--- src/rtl/stack_unit_pkg.sv ---
// Shared definitions for the stack engine: geometry, frame layout, direction and state encodings.
package stack_unit_pkg;

  localparam logic [7:0] DEF_STACK_BASE  = 8'hFF;
  localparam int         DEF_STACK_DEPTH = 32;

  localparam int FRAME_BYTES = 2;
  localparam int BEAT_PC     = 0;
  localparam int BEAT_FLAGS  = 1;

  // Direction encoding shared with the controller
  localparam logic PUSH = 1'b0;
  localparam logic POP  = 1'b1;

  // Flags byte layout: {2'b00, IE, IF, Z, C, N, V}
  localparam int FLAGS_W = 6;
  localparam int FLAG_IE = 5;
  localparam int FLAG_IF = 4;
  localparam int FLAG_Z  = 3;
  localparam int FLAG_C  = 2;
  localparam int FLAG_N  = 1;
  localparam int FLAG_V  = 0;

  typedef enum logic {
    ST_IDLE  = 1'b0,
    ST_BEAT1 = 1'b1
  } state_t;

endpackage

--- src/rtl/stack_unit_ptr.sv ---
// Stack occupancy counter and beat address generation.
// STACK_UNIT_GUARD_EN lets the count reach STACK_DEPTH; otherwise it wraps modulo STACK_DEPTH.
module stack_unit_ptr
  import stack_unit_pkg::*;
#(
  parameter logic [7:0] STACK_BASE  = DEF_STACK_BASE,
  parameter int         STACK_DEPTH = DEF_STACK_DEPTH
) (
  input  logic                           clk,
  input  logic                           rst,
  input  logic                           step_en,
  input  logic                           step_pop,
  output logic [$clog2(STACK_DEPTH):0]   cnt,
  output logic [7:0]                     addr,
  output logic                           push_room,
  output logic                           pop_avail
);

  localparam int              CW   = $clog2(STACK_DEPTH) + 1;
  localparam logic [CW-1:0]   MASK = CW'(STACK_DEPTH - 1);

  logic [CW-1:0] pop_off;

  // A pop reads the top byte; masking makes an empty pop address the wrapped top
  assign pop_off   = (cnt - CW'(1)) & MASK;
  assign addr      = step_pop ? (STACK_BASE - 8'(pop_off)) : (STACK_BASE - 8'(cnt));
  assign push_room = (cnt <= CW'(STACK_DEPTH - 2));
  assign pop_avail = (cnt >= CW'(2));

  always_ff @(posedge clk) begin
    if (!rst) begin
      cnt <= '0;
    end else if (step_en) begin
`ifdef STACK_UNIT_GUARD_EN
      cnt <= step_pop ? (cnt - CW'(1)) : (cnt + CW'(1));
`else
      cnt <= (step_pop ? (cnt - CW'(1)) : (cnt + CW'(1))) & MASK;
`endif
    end
  end

endmodule

--- src/rtl/stack_unit.sv ---
// Stack engine moving {PC, flags} frames over the data-memory bus in two beats.
// Optional overflow/underflow refusal is enabled by defining STACK_UNIT_GUARD_EN.
module stack_unit
  import stack_unit_pkg::*;
#(
  parameter logic [7:0] STACK_BASE  = DEF_STACK_BASE,
  parameter int         STACK_DEPTH = DEF_STACK_DEPTH
) (
  input  logic                           clk,
  input  logic                           rst,
  input  logic                           stack_op_ongoing,
  input  logic                           push_or_pop,
  output logic                           stack_op_end,
  input  logic                           bus_grant,
  output logic                           stack_bus_en,
  output logic [7:0]                     stack_addr,
  output logic [7:0]                     stack_wr_data,
  input  logic [7:0]                     stack_rd_data,
  input  logic [7:0]                     pc_din,
  input  logic [FLAGS_W-1:0]             flags_din,
  output logic [7:0]                     pc_dout,
  output logic [FLAGS_W-1:0]             flags_dout,
  output logic [$clog2(STACK_DEPTH):0]   stack_cnt,
  output logic                           stack_err
);

  state_t state;
  logic   dir;
  logic   cur_dir;
  logic   refuse;
  logic   beat_valid;
  logic   granted;
  logic   push_room;
  logic   pop_avail;
  logic [7:0] ptr_addr;
  logic   unused_rd_hi;

  assign unused_rd_hi = ^stack_rd_data[7:6];

  // Beat 0 follows the live direction; beat 1 uses the direction latched at frame start
  assign cur_dir = (state == ST_IDLE) ? push_or_pop : dir;

`ifdef STACK_UNIT_GUARD_EN
  assign refuse = rst && stack_op_ongoing && (state == ST_IDLE) &&
                  (((cur_dir == PUSH) && !push_room) || ((cur_dir == POP) && !pop_avail));
`else
  logic unused_guard;
  assign unused_guard = push_room ^ pop_avail;
  assign refuse       = 1'b0;
`endif

  assign beat_valid   = rst && stack_op_ongoing && !refuse;
  assign granted      = beat_valid && bus_grant;
  assign stack_bus_en = beat_valid;
  assign stack_op_end = ((state == ST_BEAT1) && granted) || refuse;
  assign stack_addr   = beat_valid ? ptr_addr : 8'h00;

  always_comb begin
    stack_wr_data = 8'h00;
    if (beat_valid && (cur_dir == PUSH)) begin
      stack_wr_data = (state == ST_IDLE) ? pc_din : {2'b00, flags_din};
    end
  end

  stack_unit_ptr #(
    .STACK_BASE  (STACK_BASE),
    .STACK_DEPTH (STACK_DEPTH)
  ) u_ptr (
    .clk       (clk),
    .rst       (rst),
    .step_en   (granted),
    .step_pop  (cur_dir == POP),
    .cnt       (stack_cnt),
    .addr      (ptr_addr),
    .push_room (push_room),
    .pop_avail (pop_avail)
  );

  // Frame sequencer; popped bytes land in the output registers as each pop beat is granted
  always_ff @(posedge clk) begin
    if (!rst) begin
      state      <= ST_IDLE;
      dir        <= PUSH;
      pc_dout    <= '0;
      flags_dout <= '0;
`ifdef STACK_UNIT_GUARD_EN
      stack_err  <= 1'b0;
`endif
    end else begin
`ifdef STACK_UNIT_GUARD_EN
      if (refuse) stack_err <= 1'b1;
`endif
      case (state)
        ST_IDLE: begin
          if (granted) begin
            dir   <= cur_dir;
            state <= ST_BEAT1;
            if (cur_dir == POP) flags_dout <= stack_rd_data[FLAGS_W-1:0];
          end
        end
        ST_BEAT1: begin
          if (!stack_op_ongoing) begin
            state <= ST_IDLE;
          end else if (granted) begin
            state <= ST_IDLE;
            if (dir == POP) pc_dout <= stack_rd_data;
          end
        end
        default: state <= ST_IDLE;
      endcase
    end
  end

`ifndef STACK_UNIT_GUARD_EN
  assign stack_err = 1'b0;
`endif

endmodule

--- config.mk ---
export PLATFORM = ihp-sg13g2
export DESIGN_NAME = stack_unit
export DESIGN_NICKNAME = d
export VERILOG_FILES = /design/src/rtl/stack_unit_pkg.sv /design/src/rtl/stack_unit_ptr.sv /design/src/rtl/stack_unit.sv
export SDC_FILE = /design/constraint.sdc
export NUM_CORES = 1
export LEC_CHECK = 0
export BUFFER_PORTS_ARGS = -buffer_cell sg13g2_buf_2
export CAP_MARGIN = 20
export CORE_MARGIN = 20
export CORE_UTILIZATION = 48
export CTS_BUF_LIST = sg13g2_buf_4 sg13g2_buf_8
export CTS_CLUSTER_SIZE = 8
export DETAILED_ROUTE_END_ITERATION = 8
export GPL_TIMING_DRIVEN = 0
export PLACE_DENSITY_LB_ADDON = 0.1
export SETUP_SLACK_MARGIN = 0.3
export SYNTH_ARGS = -nofsm -noshare
export SYNTH_HDL_FRONTEND = slang
export SYNTH_SLANG_ARGS = --single-unit
--- constraint.sdc ---
create_clock -name clk -period 1.1 [get_ports clk]
set_input_delay 0 -clock clk [delete_from_list [all_inputs] [get_ports clk]]
set_output_delay 0 -clock clk [all_outputs]
set_load 0.01 [all_outputs]
==> results.ini, run 1 <==
[grt]
grt_first_pass_wirelength_um=9136
grt_usage=0.07016
grt_antenna_before_repair=0
overflow=0
grt_pass1_vias=1266
grt_max_degree=9

[detailed_routing]
ant_nets=0
drt_first_iter_violations=72
route.metal4.wl_um=186
routed_wl_um=6698
routed-wl-metal3_um=2629
viasPerCell=5.246
drc=0
vias=1343
drtPass1Iterations=4
wl_metal2_um=3882
avgRoutedWirePerCell_um=26.16

[floorplanning]
die_h_um=109.3
design.core.area_um2=4442
tap_cells=0
fp.dieW_um=109.3
rows=17
dieArea_um2=11950
ioPinCount=66
start_util=0.5192

[worst_setup_path]
worstPathRequired_ps=1170
arrival_ps=1370
r2r_cells=10
crit_path_start_kind=flip-flop
crit_type=reg2reg
critPathMaxFanout=8
rr_startpoint=state
ff2ff_setup_slack_ps=-190
cp-end-kind=flip-flop
reg2reg_to=pc_dout[1]

[clocking]
root_buffer=buf_4
cts_tree=done
cts_buffers=5
cts_buffer_depth=2
cts-htree-levels=2
clock_latency_ps=190
cts.sinks=21
hold_buffers=0
clk_pin_slew_ps=50

[placed_design]
dp_hpwl_um=4354
place_inst=229
gp_congestion=0.5562
placed_area_um2=3075
numPortBuffers=63
pre_cts_ws_ps=-276.4

[hold_path]
hold_path_startpoint=bus_grant
hp-class=in2reg
holdPathEnd=state
holdPathStages=3

[logic_synthesis]
yosysWarnings=1
netlist_area_um2=2306
synth_ff_type=dfrbpq_1
synth_simple_gate_area_frac=0.2573
synth_mux_area_frac=0.1416
synth_area_per_cell_um2=16.47
synthDistinctLibCells=26
synth_cells=140
ys_ff_latch=21
synth.yosys.seq_area_share=0.4461
synth_xor_area_frac=0.02518
synth-compound-area-share=0.05193
synth_comb_area_leader=simple AND/OR/NAND/NOR gates

[sta]
setup_viol=33
fin_crit_ps=1292
fin_crit_sh=1.175
drv_fanout=0
slew_viol_final=0
grt_setup_unrepaired=yes
finalClockSkew_ps=4.246
relSlewSlack=0.9304
worst_pin_slew_ps=174.5
fmax_mhz=773.9
worst_slack_ps=-192.2
finalHoldViolCount=0

[status]
violations=setup timing
status=complete, but fails checks

[cells_and_area]
mostFrequentLayoutCell=buf_2
area_growth_pct=62.08
n_antenna_cell=0
fin_util=0.8415
design_area_um2=3738
drive_gt1_frac=0.4219
fill_cells=147
layout.cells.non_filler=256
fin_nets=282
final_cell_mix=buf_2 (66), and2_1 (24), tiehi (21), dfrbpq_1 (20), mux2_1 (18)

[pwr]
leakage_nw=86.96
powerDensity_nw_per_um2=468.4
vdd_drop_max_mv=3.817
power_mw=1.751

[job]
drv_cap=0

[report_power, final]
part | internal (mW) | switching [mW] | total [mW]
Combinational | 0.183 | 0.138 | 0.321
Clock | 0.176 | 0.186 | 0.362
Sequential | 1.05 | 0.0138 | 1.07
[registers in the layout, summed over array words and instances, names as in the netlist]
register / count
u_ptr.cnt: 5
state: 1
pc_dout: 8
flags_dout: 6
dir: 1
[timing repair]
action / CTS / global route
setup buffers: 17 / 2
pin swaps: 7 / 8
setup endpoints to repair: 34 / 35
resized for setup: 32 / 21
[synth_stat cells (2+ instances only)]
cell type,instances,area (um^2)
dfrbpq_1,21,1029
and2_1,24,217.7
nand2b_1,3,27.22
nand3_1,3,27.22
or2_1,3,27.22
buf_1,8,58.06
and3_1,3,38.10
inv_1,4,21.77
buf_8,2,47.17
nor2b_1,7,63.50
a21oi_2,2,29.03
nand2_1,8,58.06
a21oi_1,8,72.58
nor3_1,2,18.14
o21ai_1,2,18.14
xnor2_1,4,58.06
mux2_1,18,326.6
buf_4,2,29.03
nor2_1,9,65.32
[routing by layer]
metal	track usage	share of wire	vias up
Metal1	-	-	678
Metal2	0.1994	0.58	627
Metal3	0.09522	0.39	38
Metal4	0	0.028	0
Metal5	0	0	-
[worst max-delay path by stage]
| stage | slack, ps | end | cells past startpoint | start |
|---|---|---|---|---|
| floorplan | 120 | u_ptr.cnt[3] | 6 | state |
| global placement | 90 | u_ptr.cnt[3] | 6 | state |
| detailed placement | -280 | u_ptr.cnt[4] | 8 | state |
| CTS | -160 | stack_addr[4] | 9 | state |
| global route | -250 | pc_dout[1] | 10 | state |
| finish | -190 | pc_dout[1] | 10 | state |
[area by class of cell]
cell class / instances / area, um^2 / share of cell area
clock buffer: 5 / 72.58 / 0.01942
inverter: 4 / 21.77 / 0.005825
clock inverter: 3 / 16.33 / 0.004369
multi-input combinational: 100 / 1152 / 0.3083
tie: 23 / 166.9 / 0.04466
buffer: 13 / 205.0 / 0.05485
sequential: 21 / 1031 / 0.2757
timing repair buffer: 87 / 1072 / 0.2869
[critical path, cell delays in order (launching register included)]
cell      delay, ps
dfrbpq_2        200
buf_8            70
buf_16           60
buf_1            90
buf_8            90
buf_16           70
buf_2            80
nand3_1         120
buf_8           130
mux2_1          150
and2_1          100
[through the flow]
stage	TNS (ps)	hold WS [ps]
floorplan	0	75.48
global placement	0	201.1
detailed placement	-1710	203.6
CTS	-2149	7.354
global route	-5601	31.14
finish	-3912	25.40
[cells by family after synthesis]
family	after synthesis
multiplexers	18
XOR/XNOR	4
flip-flops	21
AO/OA/AOI/OAI	12
AND/OR/NAND/NOR	66
buffers and inverters	17
other	2
Power figures use the tool's default switching activity.
==> inputs of run 2 (changes only) <==
Settings changed: ABC_AREA set to 1.
==> run 2 against run 1 <==
Effect of this change:
- the run still ends with setup timing unresolved
- non-clock buffer count grew 8
- synthesized area down 3.8%
- sequential share of layout area is 0.82 points higher
- global-route usage grew 0.26 points
- clock-buffer cell count is the same
- clock skew shrank 2.3 ps
- critical path type unchanged
- critical endpoint is now dir
- largest cell class unchanged
- largest power group unchanged
==> results.ini, run 2 <==
[worst_setup_path]
crit_path_start_kind=flip-flop
crit_family=buffers and inverters
rr_startpoint=state
worstPathRequired_ps=1170
crit_cells=12
critical-path-slowest-cell=dfrbpq_2
crit_chain=buf_8, buf_16, buf_2, buf_16, nor2_2, buf_1, buf_1, buf_2, buf_1, inv_1, nand2_1, a21oi_1
critPathBufInv=9
cp-startpoint=state
ff2ff_setup_slack_ps=-0.5
r2r_cells=12
critPathMaxFanout=5
crit_type=reg2reg
arrival_ps=1170
cpPeakStageDelay_ps=190
cpMostUsedCell=buf_1
reg2reg_to=dir
crit_path_end=dir
cp-end-kind=flip-flop

[floorplanning]
design.core.area_um2=4349
start_util=0.5102
tap_cells=0
ioPinCount=66
rows=17
die_h_um=108.0
fp.dieW_um=108.0
dieArea_um2=11660

[sta]
finalHoldViolCount=0
slew_viol_final=0
fin_setup_tns_ps=-0.5235
fin_crit_sh=1.000
relSlewSlack=0.9163
worst_slack_ps=-0.5235
finalClockSkew_ps=1.946
drv_fanout=0
fmax_mhz=908.7
setup_viol=1
worst_pin_slew_ps=209.9
grt_setup_unrepaired=yes
fin_crit_ps=1101

[clocking]
cts-htree-levels=2
hold_buffers=0
cts.sinks=21
root_buffer=buf_4
cts_buffer_depth=2
clk_pin_slew_ps=50
clock_latency_ps=190
cts_tree=done
cts_buffers=5

[placed_design]
pre_cts_ws_ps=-148.6
numPortBuffers=63
dp_hpwl_um=4476
placed_area_um2=3030
gp_congestion=0.5700

[cells_and_area]
largest_register_ffs=8
largestRegisters=pc_dout x8, flags_dout x6, u_ptr.cnt x5
drive_gt1_frac=0.4061
final_cell_mix=buf_2 (71), nand2_1 (28), buf_1 (27), inv_1 (25)
design_area_um2=3636
largest-register=pc_dout
n_antenna_cell=0
area_growth_pct=63.86
fin_nets=319
fin_util=0.8360
mostFrequentLayoutCell=buf_2

[detailed_routing]
vias=1416
viasPerCell=4.833
avgRoutedWirePerCell_um=21.21
drtPass1Iterations=4
routed_wl_um=6214
drt_first_iter_violations=73
drc=0
ant_nets=0

[logic_synthesis]
ys_ff_latch=21
synth.yosys.seq_area_share=0.4636
synthTopCellsByArea=dfrbpq_1 (46%), a21oi_1 (13%), nand2_1 (10%)
yosysWarnings=1
ys_top_cells_by_count=a21oi_1 (32), nand2_1 (32), inv_1 (25)
synth_top_area_frac=0.4636
synth_area_leader_cell=dfrbpq_1
synthDistinctLibCells=20
netlist_area_um2=2219
synth_area_per_cell_um2=13.29
synth_ff_type=dfrbpq_1
synth_cells=167

[pwr]
vdd_drop_max_mv=5.763
leakage_nw=74.76
power_mw=1.682
powerDensity_nw_per_um2=462.6

[grt]
globalRoutemetal3Util=0.1137
grt_usage=0.07277
grt_antenna_before_repair=0
overflow=0
grt_pass1_vias=1455
grt_first_pass_wirelength_um=9079
grt.metal2_usage=0.1863
grt_max_degree=9
grt_use_metal4=0
grt-busiest-layer=Metal2

[hold_path]
holdPathStages=3
hp-class=in2reg

[status]
status=complete, but fails checks
violations=setup timing

[job]
drv_cap=0

## run 2: cell types whose count changed in the layout (fill, tap and decap cells not counted), moves of 7 or more
| cell | change |
|---|---|
| nand2_1 | +21 |
| o21ai_1 | +19 |
| inv_1 | +18 |
| buf_8 | -7 |
| buf_1 | +12 |
| a21oi_1 | +15 |
| and2_1 | -24 |
| mux2_1 | -18 |
| a21oi_2 | +7 |
## run 2: per-layer routing
layer,vias to the layer above,wire length [um]
Metal2,614,3368
Metal3,27,2717
Metal5,-,0
Metal1,775,-
Metal4,0,128
## run 2: through the flow
stage | hold slack (ps) | instances
after floorplan | 83.46 | 188
after global placement | 206.7 | 251
after detailed placement | 211.5 | 258
after CTS | 10.33 | 284
after global routing | 16.28 | 293
final | 14.44 | 293
## run 2: cells by family after synthesis
family	count (synthesis)	share of synthesized area
simple gates	52	0.1897
flops	21	0.4636
other cells	2	0.006541
compound gates	53	0.2167
xor+xnor	2	0.01308
buf+inv	37	0.1104
## run 2: timing repair
item	in CTS	in global routing
cloned	0	0
endpoints found under the setup margin	33	35
setup buffers	18	9
hold endpoints to repair	0	0
gates resized for setup	34	19
pin swaps	10	11
## run 2: worst min-delay path by stage
stage	slack, ps	from	endpoint
after detailed placement	210	stack_rd_data[6]	pc_dout[6]
after global routing	20	stack_rd_data[6]	pc_dout[6]
after CTS	10	stack_rd_data[4]	pc_dout[4]
after floorplan	80	pc_din[6]	stack_wr_data[6]
after global placement	210	stack_rd_data[7]	pc_dout[7]
final	10	stack_rd_data[6]	pc_dout[6]
## run 2: power breakdown
group | internal [mW] | switching, mW
sequential | 1.05 | 0.0113
combinational | 0.126 | 0.136
clock | 0.176 | 0.180
total | 1.36 | 0.326
## run 2: tightest hold or removal path: stages
cell	delay, ps
buf_2	60
o21ai_1	80
a21oi_1	30
## run 2: area by class of cell
type	instances	area [um^2]
fillers	181	713.1
multi-input cells	107	1034
clock buffers	5	72.58
repair buffers	97	1023
tie cells	23	166.9
flip-flops and latches	21	1032
inverters	26	159.7
plain buffers	11	130.6
clock inverters	3	16.33
